--- src/rtl/ball_pkg.sv ---
// Shared definitions for the ball motion block: FSM states and default playfield geometry.
package ball_pkg;

  typedef enum logic [2:0] {
    IDLE,
    MOVE,
    UPDATE,
    COLLIDE,
    MISS
  } ball_state_e;

  localparam int unsigned POS_W     = 9;
  localparam int unsigned BALL_SIZE = 4;
  localparam int unsigned H_LIMIT   = 256;
  localparam int unsigned V_LIMIT   = 240;
  localparam int unsigned HOME_H    = 128;
  localparam int unsigned HOME_V    = 128;

endpackage

--- src/rtl/vsync_tick.sv ---
// Rising-edge detector turning the vsync level into a single-clock frame tick.
module vsync_tick (
  input  logic i_clk,
  input  logic i_reset,
  input  logic i_vsync,
  output logic o_tick
);

  logic r_vsync_q;

  always_ff @(posedge i_clk) begin
    if (i_reset) begin
      r_vsync_q <= 1'b0;
    end else begin
      r_vsync_q <= i_vsync;
    end
  end

  assign o_tick = i_vsync & ~r_vsync_q;

endmodule

--- src/rtl/ball_motion_ctrl.sv ---
// Per-frame ball motion FSM: serve, move, wall/paddle bounce and miss recovery.
module ball_motion_ctrl
  import ball_pkg::*;
#(
  parameter int unsigned SPEED       = 2,
  parameter int unsigned MISS_FRAMES = 60
) (
  input  logic             i_clk,
  input  logic             i_reset,
  input  logic             i_vsync,
  input  logic             i_serve,
  input  logic             i_paddle_hit,
  output logic [POS_W-1:0] o_ball_hpos,
  output logic [POS_W-1:0] o_ball_vpos,
  output logic             o_ball_active,
  output logic             o_miss
);

  localparam int unsigned CntW = $clog2(MISS_FRAMES + 1);
  localparam logic [POS_W-1:0] Spd    = POS_W'(SPEED);
  localparam logic [POS_W-1:0] HBound = POS_W'(H_LIMIT - BALL_SIZE);
  localparam logic [POS_W-1:0] VBound = POS_W'(V_LIMIT - BALL_SIZE);
  localparam logic [POS_W-1:0] HomeH  = POS_W'(HOME_H);
  localparam logic [POS_W-1:0] HomeV  = POS_W'(HOME_V);
  localparam logic [CntW-1:0]  MissLast = CntW'(MISS_FRAMES - 1);

  logic w_tick;

  vsync_tick u_vsync_tick (
    .i_clk   (i_clk),
    .i_reset (i_reset),
    .i_vsync (i_vsync),
    .o_tick  (w_tick)
  );

  ball_state_e      r_state, w_state_nxt;
  logic [POS_W-1:0] r_hpos, w_hpos_nxt;
  logic [POS_W-1:0] r_vpos, w_vpos_nxt;
  logic             r_dir_right, w_dir_right_nxt;
  logic             r_dir_down, w_dir_down_nxt;
  logic             r_hit, w_hit_nxt;
  logic [CntW-1:0]  r_miss_cnt, w_miss_cnt_nxt;
  logic             r_miss, w_miss_nxt;
  logic             w_hit_now;

  // A paddle hit in the COLLIDE cycle itself still counts toward the bounce.
  assign w_hit_now = r_hit | i_paddle_hit;

  always_comb begin
    w_state_nxt     = r_state;
    w_hpos_nxt      = r_hpos;
    w_vpos_nxt      = r_vpos;
    w_dir_right_nxt = r_dir_right;
    w_dir_down_nxt  = r_dir_down;
    w_hit_nxt       = w_hit_now;
    w_miss_cnt_nxt  = r_miss_cnt;
    w_miss_nxt      = 1'b0;

    unique case (r_state)
      IDLE: begin
        w_hpos_nxt = HomeH;
        w_vpos_nxt = HomeV;
        if (w_tick && i_serve) begin
          w_state_nxt     = MOVE;
          w_dir_right_nxt = 1'b0;
          w_dir_down_nxt  = 1'b1;
        end
      end
      MOVE: begin
        if (w_tick) w_state_nxt = UPDATE;
      end
      UPDATE: begin
        w_hpos_nxt  = r_dir_right ? (r_hpos + Spd) : (r_hpos - Spd);
        w_vpos_nxt  = r_dir_down  ? (r_vpos + Spd) : (r_vpos - Spd);
        w_state_nxt = COLLIDE;
      end
      COLLIDE: begin
        w_hit_nxt   = 1'b0;
        w_state_nxt = MOVE;
        // Flips are qualified by current direction so a ball past a wall cannot oscillate.
        if (r_dir_down && (r_vpos >= VBound)) begin
          w_dir_down_nxt = 1'b0;
        end else if (!r_dir_down && (r_vpos < Spd)) begin
          w_dir_down_nxt = 1'b1;
        end
        if (r_dir_right && (r_hpos >= HBound)) begin
          w_dir_right_nxt = 1'b0;
        end else if (!r_dir_right && w_hit_now) begin
          w_dir_right_nxt = 1'b1;
        end else if (!r_dir_right && (r_hpos < Spd)) begin
          w_state_nxt = MISS;
          w_miss_nxt  = 1'b1;
        end
      end
      MISS: begin
        if (w_tick) begin
          if (r_miss_cnt == MissLast) begin
            w_state_nxt     = IDLE;
            w_hpos_nxt      = HomeH;
            w_vpos_nxt      = HomeV;
            w_dir_right_nxt = 1'b0;
            w_dir_down_nxt  = 1'b1;
            w_miss_cnt_nxt  = '0;
          end else begin
            w_miss_cnt_nxt = r_miss_cnt + 1'b1;
          end
        end
      end
      default: begin
        w_state_nxt = IDLE;
      end
    endcase
  end

  always_ff @(posedge i_clk) begin
    if (i_reset) begin
      r_state     <= IDLE;
      r_hpos      <= HomeH;
      r_vpos      <= HomeV;
      r_dir_right <= 1'b0;
      r_dir_down  <= 1'b1;
      r_hit       <= 1'b0;
      r_miss_cnt  <= '0;
      r_miss      <= 1'b0;
    end else begin
      r_state     <= w_state_nxt;
      r_hpos      <= w_hpos_nxt;
      r_vpos      <= w_vpos_nxt;
      r_dir_right <= w_dir_right_nxt;
      r_dir_down  <= w_dir_down_nxt;
      r_hit       <= w_hit_nxt;
      r_miss_cnt  <= w_miss_cnt_nxt;
      r_miss      <= w_miss_nxt;
    end
  end

  assign o_ball_hpos   = r_hpos;
  assign o_ball_vpos   = r_vpos;
  assign o_ball_active = (r_state == MOVE) || (r_state == UPDATE) || (r_state == COLLIDE);
  assign o_miss        = r_miss;

endmodule

--- config.mk ---
export PLATFORM = asap7
export DESIGN_NAME = ball_motion_ctrl
export DESIGN_NICKNAME = d
export VERILOG_FILES = /design/src/rtl/ball_pkg.sv /design/src/rtl/vsync_tick.sv /design/src/rtl/ball_motion_ctrl.sv
export SDC_FILE = /design/constraint.sdc
export NUM_CORES = 1
export LEC_CHECK = 0
export BUFFER_PORTS_ARGS = -buffer_cell BUFx2_ASAP7_75t_R
export CAP_MARGIN = 15
export CELL_PAD_IN_SITES_DETAIL_PLACEMENT = 0
export CELL_PAD_IN_SITES_GLOBAL_PLACEMENT = 1
export CORE_ASPECT_RATIO = 1.25
export CORE_UTILIZATION = 49
export CORNER = BC
export DETAILED_ROUTE_END_ITERATION = 10
export PLACE_DENSITY = 0.85
export REMOVE_ABC_BUFFERS = 1
export SETUP_SLACK_MARGIN = 10.0
export SYNTH_ARGS = -nofsm -noshare
export SYNTH_HDL_FRONTEND = slang
export SYNTH_SLANG_ARGS = --single-unit
--- constraint.sdc ---
# times in ps, capacitances in fF
create_clock -name i_clk -period 290 [get_ports i_clk]
set_input_delay 87 -clock i_clk [delete_from_list [all_inputs] [get_ports i_clk]]
set_output_delay 87 -clock i_clk [all_outputs]
set_load 2 [all_outputs]
==> run_results.csv, run 1 <==
group,metric,value,unit
job,maxCapViolCount,0,
synth,synth_common_cells,"30 x DFFHQNx1, 26 x INVx1, 18 x AND2x2, 18 x NAND2x1, 15 x OR3x1",
critical_path,critPathCaptureType,"primary output",
cells_and_area,drive_above_1_share,31.4,%
critical_path,path_class,"flop to primary output",
critical_path,worstPathMaxFanout,7,
clock_network,cts_setup_buffers,0,
clock_network,clock_latency,37,ps
critical_path,path_cells,"NAND2x2 -> AND2x2 -> BUFx2",
synth,syn_area_per_cell,0.120,um^2
clock_network,clk_pin_slew_worst_paths,22,ps
placement,place_congestion,0.551,
timing,relSlewSlack,79.1,%
synth,netlist_instances,229,
timing,rsz0062_at_grt,"no",
timing,hold_ws,47.8,ps
detailed_routing,wl_m4,37,um
critical_path,cp.buffers_inverters,1,
timing,max_freq,4200,MHz
placement,port_buffers,22,
detailed_routing,wirelength,496,um
power_and_ir_drop,p_leak,0.0196,uW
status,status,"completed",
detailed_routing,drt-wirelength-per-cell,1.63,um
floorplan,row_count,30,
power_and_ir_drop,p_sw,81.7,uW
floorplan,die_area,90.0,um^2
power_and_ir_drop,clkPwrFrac,35.8,%
critical_path,crit_required,203,ps
floorplan,io_pins,25,
clock_network,h-tree-depth,2,
power_and_ir_drop,p_seq_share,51.0,%
timing,finalCriticalPeriod,238,ps
detailed_routing,drt-initial-drc-count,56,
clock_network,cts_sinks,30,
clock_network,cts_tree,"done",
timing,tightest_slew,66.8,ps
synth,netlist_area,27.4,um^2
global_routing,grt_pass1_wl,834,um
critical_path,max_stage_delay,60,ps
worst_hold_path,hold_start,"r_hit",
detailed_routing,drtPass1Iterations,4,
timing,finalCritPeriodShare,82.1,%
synth,seq_area_frac_synth,31.9,%
detailed_routing,detail_route.vias_per_cell,6.65,
global_routing,grt_use_total,7.13,%
clock_network,cts.path.max_buffers,2,
floorplan,coreArea,53.8,um^2
global_routing,grt_max_degree,12,
global_routing,first_global_vias,1838,
timing,fin_skew,2.91,ps
critical_path,worstSetupStartpointType,"flop",
power_and_ir_drop,p_sw_share,25.6,%
cells_and_area,fin_nets,249,
critical_path,slowest_stage,"DFFHQNx1",
timing,drv_slew,0,
power_and_ir_drop,irDropWorstVdd,1.91,mV
worst_hold_path,hold_path.class,"flop to flop",
clock_network,ctsResizeCount,0,
global_routing,overflow,0,
placement,dpl-instance-area,29.6,um^2
power_and_ir_drop,p_per_area,10500,nW/um^2
detailed_routing,wl_m3,254,um
clock_network,numCtsBuffers,5,
critical_path,crit_start,"r_state[1]",
cells_and_area,fillers,309,
cells_and_area,antenna_cells,0,
critical_path,rr_startpoint,"r_miss_cnt[0]",
power_and_ir_drop,comb_power_share,13.2,%
floorplan,die_w,8.69,um
cells_and_area,syn_to_final_growth,10.9,%
detailed_routing,drtAntennaViolNets,0,
power_and_ir_drop,fin_total_pwr,319,uW
floorplan,start_util,50.9,%
timing,finalSetupTns,0,ps
cells_and_area,fin_area,30.4,um^2
cells_and_area,final_util,56.5,%
clock_network,cts-root-buf,"BUFx2",
clock_network,cts_hold_buf,0,
synth,synth_top_area_share,31.9,%
synth,ys_async_sr_fraction,0,%
synth,synth_seq_cells,30,
synth,synth_most_common_cell,"DFFHQNx1",
timing,hold_viol_final,0,
power_and_ir_drop,internal_power,238,uW
critical_path,crit_family,"flip-flops",
synth,synth-main-ff-cell,"DFFHQNx1",
placement,hpwl,367,um
synth,yosys.area.top_type,"DFFHQNx1",
synth,synth_cell_types,30,
synth,synthTopCellsByArea,"DFFHQNx1 32%, AND2x2 5.7%, NAND2x1 5.7%, OR3x1 4.8%, AND3x1 4.5%",
critical_path,crit_arrival,151,ps
synth,synth_warnings,1,
detailed_routing,vias,2028,
detailed_routing,route.detailed.drc,0,
floorplan,die-height,10.4,um
timing,setup_viol,0,
detailed_routing,m2_length,184,um
## area by class of cell
cell class              instances  area, um^2  area share, %
multi-input cells             156        16.2           53.3
flip-flops and latches         30        8.75           28.8
well taps                      60        1.75           5.76
repair buffers                 23        1.69           5.56
inverters                      26        1.14           3.74
clock buffers                   8       0.787           2.59
tie cells                       2      0.0875          0.288
## kinds of logic (layout without fill, tap and decap cells)
kind of cell | after synthesis | count (layout) | synth area share (%)
simple gates | 93 | 93 | 31.6
flops | 30 | 30 | 31.9
xor+xnor | 11 | 11 | 6.76
compound gates | 52 | 52 | 20.7
other cells | 1 | 2 | 0.160
buf+inv | 42 | 57 | 8.83
## registers in the layout (all words and copies together) (netlist names)
register and flops:
r_dir_down 1, o_miss 1, u_vsync_tick.r_vsync_q 1, r_hit 1, r_state 3, r_miss_cnt 6
o_ball_vpos 8, r_dir_right 1, o_ball_hpos 8
## final timing paths
kind / end / slack (ps) / cells after the start
setup reg to reg: o_ball_hpos[7] / 74 / 5
hold reg to reg: r_hit / 48 / 2
hold / removal: r_hit / 48 / 2
setup / recovery: o_ball_active / 52 / 3
## placed cells by master, fill, tap and decap left out, types with 7 or more instances in the layout
cell / netlist / routed
AND2x2: 18 / 18
AND3x1: 14 / 14
AO21x1: 14 / 14
BUFx2: 12 / 28
DFFHQNx1: 30 / 30
INVx1: 26 / 26
NAND2x1: 18 / 18
OA211x2: 7 / 7
OA21x2: 11 / 11
OAI21x1: 8 / 8
OR3x1: 15 / 15
## power groups by stage
stage / combinational [uW] / clock [uW] / sequential, uW
after floorplan: 35.1 / 0 / 169
after global placement: 42.2 / 0 / 169
after detailed placement: 42.2 / 0 / 169
after CTS: 42.4 / 115 / 163
after global routing: 44.3 / 119 / 163
final: 42.2 / 114 / 163
## through the flow
step	worst slack, ps	cells
after CTS	51.6	305
after global routing	46.2	305
after global placement	40.0	297
after floorplan	61.0	214
final	52.0	305
after detailed placement	38.2	297
## worst min-delay path, cell delays in order, from the launching register on
cell      delay [ps]
DFFHQNx1          40
NAND2x1            8
AND3x1            13
## routing by layer
metal	track usage, %	vias up	part of all wire, %
M1	-	801	-
M2	15.4	1083	37
M3	14.8	115	51
M4	1.90	29	7.5
M5	2.47	0	4.2
M6	0	0	0
M7	0	-	0
Note: power is estimated with default switching activity, not from simulation.
==> run 2: changes to the inputs <==
ABC_AREA = 1   (was not set)
CORE_UTILIZATION = 42   (was 49)
PLACE_DENSITY = 0.77   (was 0.85)
clock period = 195 ps   (was 290 ps; I/O delays follow)
==> run 2 against run 1 <==
Clock power grew 110%. Largest cell class unchanged. Die area is 34% higher. Sequential share of layout area fell by 7.5 points. Area after synthesis increased by 23%. Core utilization shrank 2.8 points. Power grew 97%. Cell count increased by 37%. Clock skew up 1.0 ps. Wire length increased by 24%. Synthesized cell count increased by 25%.
==> run_results.csv, run 2 <==
group,metric,value,unit
clock_network,cts_sinks,30,
cells_and_area,fillers,453,
synth,synthTopCellsByArea,"DFFHQNx1 26%, NAND2x1 8.5%, NOR2x1 8.5%, AOI21x1 7.2%, OAI21x1 7.2%",
placement,place_congestion,0.532,
cells_and_area,syn_to_final_growth,23.4,%
floorplan,die_area,121,um^2
synth,netlist_instances,286,
detailed_routing,m2_length,236,um
timing,relSlewSlack,76.2,%
synth,synth_common_cells,"33 x NAND2x1, 33 x NOR2x1, 32 x INVx1",
global_routing,grt_max_degree,11,
critical_path,crit_start,"o_ball_hpos[6]",
detailed_routing,drt-initial-drc-count,15,
status,status,"completed",
timing,max_freq,5450,MHz
critical_path,critPathCaptureType,"primary output",
detailed_routing,drtAntennaViolNets,0,
job,maxCapViolCount,0,
timing,fin_skew,3.92,ps
worst_hold_path,hold_start,"i_vsync",
clock_network,cts_hold_buf,0,
clock_network,cts.path.max_buffers,2,
critical_path,rr_startpoint,"r_state[0]",
global_routing,grt_pass1_wl,1.02,mm
detailed_routing,wl_m3,329,um
synth,synth-main-ff-cell,"DFFHQNx1",
detailed_routing,wirelength,615,um
clock_network,cts_tree,"done",
critical_path,reg2reg_to,"r_miss_cnt[3]",
detailed_routing,wl_m4,35,um
placement,hpwl,476,um
power_and_ir_drop,p_leak,0.0297,uW
detailed_routing,detail_route.vias_per_cell,5.77,
placement,dp_cells,387,
floorplan,row_count,36,
detailed_routing,vias,2413,
power_and_ir_drop,irDropWorstVdd,3.74,mV
timing,drv_slew,0,
timing,tightest_slew,76.1,ps
global_routing,first_global_vias,2302,
clock_network,clk_pin_slew_worst_paths,24,ps
timing,finalCriticalPeriod,184,ps
detailed_routing,drt-wirelength-per-cell,1.47,um
floorplan,die-height,12.0,um
cells_and_area,antenna_cells,0,
critical_path,reg2regPathDepth,8,
timing,setup_viol,0,
cells_and_area,layout_commonest_cell,"BUFx3",
detailed_routing,route.detailed.drc,0,
clock_network,numCtsBuffers,5,
floorplan,die_w,10.0,um
cells_and_area,final_cell_mix,"34 x BUFx3, 33 x NAND2x1, 32 x NOR2x1",
timing,hold_viol_final,0,
cells_and_area,fin_cells,418,
timing,finalSetupTns,0,ps
critical_path,path_class,"flop to primary output",
floorplan,start_util,43.5,%
critical_path,crit_end,"o_ball_hpos[6]",
synth,netlist_area,33.8,um^2
synth,yosys.area.top_type,"DFFHQNx1",
worst_hold_path,hold_path.class,"input pin to flop",
global_routing,overflow,0,
synth,synth_warnings,1,
power_and_ir_drop,p_per_area,15100,nW/um^2
synth,synth_seq_cells,30,
floorplan,io_pins,25,
timing,finalCritPeriodShare,94.1,%
synth,ys_async_sr_fraction,0,%
cells_and_area,drive_above_1_share,40.8,%
clock_network,clock_latency,38,ps
detailed_routing,drtPass1Iterations,2,
global_routing,grt_use_total,6.43,%
synth,synth_top_area_share,25.9,%
clock_network,cts-root-buf,"BUFx2",
cells_and_area,fin_nets,350,
critical_path,crit_arrival,125,ps
synth,seq_area_frac_synth,25.9,%
timing,rsz0062_at_grt,"yes",
critical_path,timing.reg2reg.setup_slack,16,ps
placement,port_buffers,22,
floorplan,coreArea,77.7,um^2
critical_path,worstPathMaxFanout,4,
critical_path,worstSetupStartpointType,"flop",
critical_path,crit_required,137,ps
clock_network,h-tree-depth,2,
synth,syn_area_per_cell,0.118,um^2
synth,synth_cell_types,31,
-- run 2: changes by cell type after synthesis, sizes merged, moves of 5 or more --
cell / previous run / this run
AOI21: 4 / 21
AO22: 5 / 0
BUF: 16 / 10
OR4: 6 / 1
OA211: 7 / 1
XNOR2: 6 / 0
OR3: 17 / 1
INV: 26 / 41
OAI21: 8 / 21
NAND2: 20 / 43
NOR2: 5 / 40
XOR2: 5 / 10
NOR3: 0 / 5
AND2: 18 / 8
-- run 2: how the worst min path moves through the flow --
stage | slack [ps] | endpoint | depth (start not counted)
finish | 34 | u_vsync_tick.r_vsync_q | 2
floorplan | 42 | r_miss_cnt[5] | 2
detailed placement | 44 | r_miss_cnt[5] | 2
global placement | 44 | r_miss_cnt[5] | 2
global route | 32 | u_vsync_tick.r_vsync_q | 2
CTS | 33 | u_vsync_tick.r_vsync_q | 2
-- run 2: worst max-delay path, cell delays in order, from the launching register on --
cell,delay [ps]
DFFHQNx2,48
INVx2,10
BUFx6f,14
BUFx2,15
-- run 2: logic make-up after synthesis --
kind of cell / count (synthesis) / share of synthesized area [%]
flops: 30 / 25.9
xor+xnor: 10 / 4.83
compound gates: 75 / 24.5
simple gates: 119 / 36.2
other cells: 1 / 0.129
buf+inv: 51 / 8.41
-- run 2: per-stage QoR --
stage          hold WS [ps]  setup slack, ps  power, uW  util [%]  cell area (um^2)
2_1_floorplan          42.4            0.881        361         -              32.9
3_3_place_gp           43.8             3.24        390      49.0              38.1
3_5_place_dp           44.4             1.72        390      49.0              38.1
4_1_cts                32.6             8.11        627      52.3              40.6
5_1_grt                32.2             6.37        645      53.7              41.7
6_report               33.7             11.5        630      53.7              41.7
-- run 2: area by class of cell --
| cell class | count | area [um^2] | area share [%] |
|---|---|---|---|
| tie cells | 2 | 0.0875 | 0.210 |
| clock buffers | 8 | 1.15 | 2.76 |
| inverters | 41 | 1.98 | 4.75 |
| repair buffers | 61 | 5.31 | 12.7 |
| well taps | 72 | 2.10 | 5.03 |
| flip-flops and latches | 30 | 8.86 | 21.3 |
| multi-input cells | 204 | 22.2 | 53.3 |
-- run 2: where the power goes --
group	total (uW)	switching [uW]	internal, uW
clock network	239	89.7	149
registers	244	4.90	239
logic	147	85.6	61.4
total	630	180	449
-- run 2: metal layers --
metal / up-vias / part of all wire [%] / global-route usage (%)
M7: - / 0 / 0
M6: 0 / 0 / 0
M5: 0 / 2.3 / 1.56
M4: 19 / 5.7 / 2.04
M3: 66 / 53 / 13.7
M2: 1302 / 38 / 13.8
M1: 1026 / - / -
-- run 2: repair_timing --
action | in CTS | in global routing
endpoints found under the setup margin | 11 | 12
gates resized for setup | 8 | 6
gates cloned | 0 | 0
pin swaps | 1 | 2
setup buffers | 13 | 10
==> run 3: changes to the inputs <==
CORE_UTILIZATION = 50   (was 42)
PLACE_DENSITY = 0.86   (was 0.77)
clock period = 220 ps   (was 195 ps; I/O delays follow)
==> run 3 against run 2 <==
Critical endpoint is now o_ball_active. Clock-buffer cell count fell by 2. Cell count fell by 8.6%. Design area fell by 9.1%. Critical path depth did not move. Largest cell class unchanged. Register-to-register slack improved by 22 ps. Setup slack improved by 5.2 ps. Power fell by 27%. Global-route usage rose by 0.83 points. Critical path type unchanged. Highest routed layer unchanged.
==> run_results.csv, run 3 (synthesis gave the netlist of run 2 again) <==
group,metric,value,unit
status,status,"completed",
timing,fin_skew,3.92,ps
timing,rsz0062_at_grt,"no",
cells_and_area,syn_to_final_growth,12.3,%
worst_hold_path,holdPathStages,2,
timing,finalCriticalPeriod,203,ps
cells_and_area,final_cell_mix,"33 x NOR2x1, 33 x NAND2x1, 32 x INVx1",
clock_network,cts_tree,"done",
detailed_routing,detail_route.vias_per_cell,6.08,
clock_network,cts-root-buf,"BUFx2",
placement,port_buffers,22,
global_routing,grt_pass1_wl,979,um
floorplan,coreArea,65.0,um^2
global_routing,grt_use_total,7.26,%
global_routing,first_global_vias,2192,
critical_path,worstPathMaxFanout,6,
detailed_routing,drt-initial-drc-count,11,
critical_path,crit_arrival,137,ps
timing,finalCritPeriodShare,92.4,%
detailed_routing,drtPass1Iterations,3,
floorplan,row_count,33,
placement,dp_cells,372,
timing,finalSetupTns,0,ps
timing,relSlewSlack,75.6,%
clock_network,clock_latency,38,ps
detailed_routing,drt-wirelength-per-cell,1.53,um
power_and_ir_drop,p_per_area,12100,nW/um^2
timing,setup_viol,0,
clock_network,cts_sinks,30,
detailed_routing,route.detailed.drc,0,
critical_path,reg2regPathDepth,7,
cells_and_area,fin_cells,382,
clock_network,cts_hold_buf,0,
clock_network,clk_pin_slew_worst_paths,24,ps
timing,hold_ws,40.2,ps
critical_path,rr_startpoint,"r_miss_cnt[3]",
timing,tightest_slew,78.1,ps
critical_path,crit_start,"r_state[0]",
power_and_ir_drop,fin_total_pwr,460,uW
cells_and_area,final_util,58.4,%
cells_and_area,drive_above_1_share,32.9,%
critical_path,path_class,"flop to primary output",
floorplan,die-height,11.2,um
detailed_routing,vias,2324,
critical_path,crit_required,154,ps
detailed_routing,wirelength,586,um
floorplan,io_pins,25,
clock_network,cts.path.max_buffers,2,
power_and_ir_drop,irDropWorstVdd,3.38,mV
global_routing,grt_max_degree,11,
floorplan,die_w,9.35,um
global_routing,overflow,0,
job,maxCapViolCount,0,
cells_and_area,antenna_cells,0,
floorplan,start_util,52.0,%
worst_hold_path,hold_path.class,"input pin to flop",
critical_path,worstSetupStartpointType,"flop",
timing,hold_viol_final,0,
worst_hold_path,hold_start,"i_reset",
cells_and_area,fillers,391,
detailed_routing,drtAntennaViolNets,0,
clock_network,numCtsBuffers,5,
timing,max_freq,4920,MHz
floorplan,die_area,105,um^2
critical_path,critPathCaptureType,"primary output",
power_and_ir_drop,p_leak,0.0244,uW
timing,drv_slew,0,
placement,hpwl,458,um
placement,place_congestion,0.550,
cells_and_area,fin_nets,320,
clock_network,h-tree-depth,2,
==> run 3: per-layer routing <==
layer	track usage (%)	wire [um]	vias to the layer above
M7	0	0	-
M6	0	0	0
M5	1.96	16	0
M4	2.19	43	19
M3	15.6	310	98
M2	15.3	217	1241
M1	-	-	966
==> run 3: timing repair <==
item	CTS	global route
endpoints found under the setup margin	0	2
setup buffers	0	2
resized for setup	0	4
hold endpoints to repair	0	0
==> run 3: final timing paths <==
kind | end | slack [ps]
hold reg to reg | r_miss_cnt[5] | 45
setup reg to reg | o_ball_vpos[8] | 38
hold / removal | o_ball_vpos[6] | 40
setup / recovery | o_ball_active | 17
==> run 3: area by class of cell <==
class                           count  area, um^2  share of cell area, %
Multi-Input combinational cell    204        22.2                   58.4
Sequential cell                    30        8.81                   23.2
Timing Repair Buffer               31        2.39                   6.30
Inverter                           41        1.94                   5.11
Tap cell                           66        1.92                   5.07
Clock buffer                        6       0.481                   1.27
Clock inverter                      2       0.146                  0.384
Tie cell                            2      0.0875                  0.231
==> run 3: power breakdown <==
part           switching [uW]  total, uW  leakage [uW]  internal [uW]
clock                    79.3        126      0.000402           46.4
combinational            71.6        116        0.0190           44.4
sequential               6.42        218       0.00499            212
total                     157        460        0.0244            303
==> run 3: stage by stage <==
stage,worst slack (ps),area [um^2]
after floorplan,18.4,32.9
after global placement,17.2,37.1
after detailed placement,16.2,37.1
after CTS,10.2,37.7
after global routing,9.57,37.9
final,16.6,37.9
==> run 3: critical path, stage by stage, from the launching register on <==
cell and delay, ps:
DFFHQNx2 51, AND2x4 24, NOR2x1 8, BUFx2 15
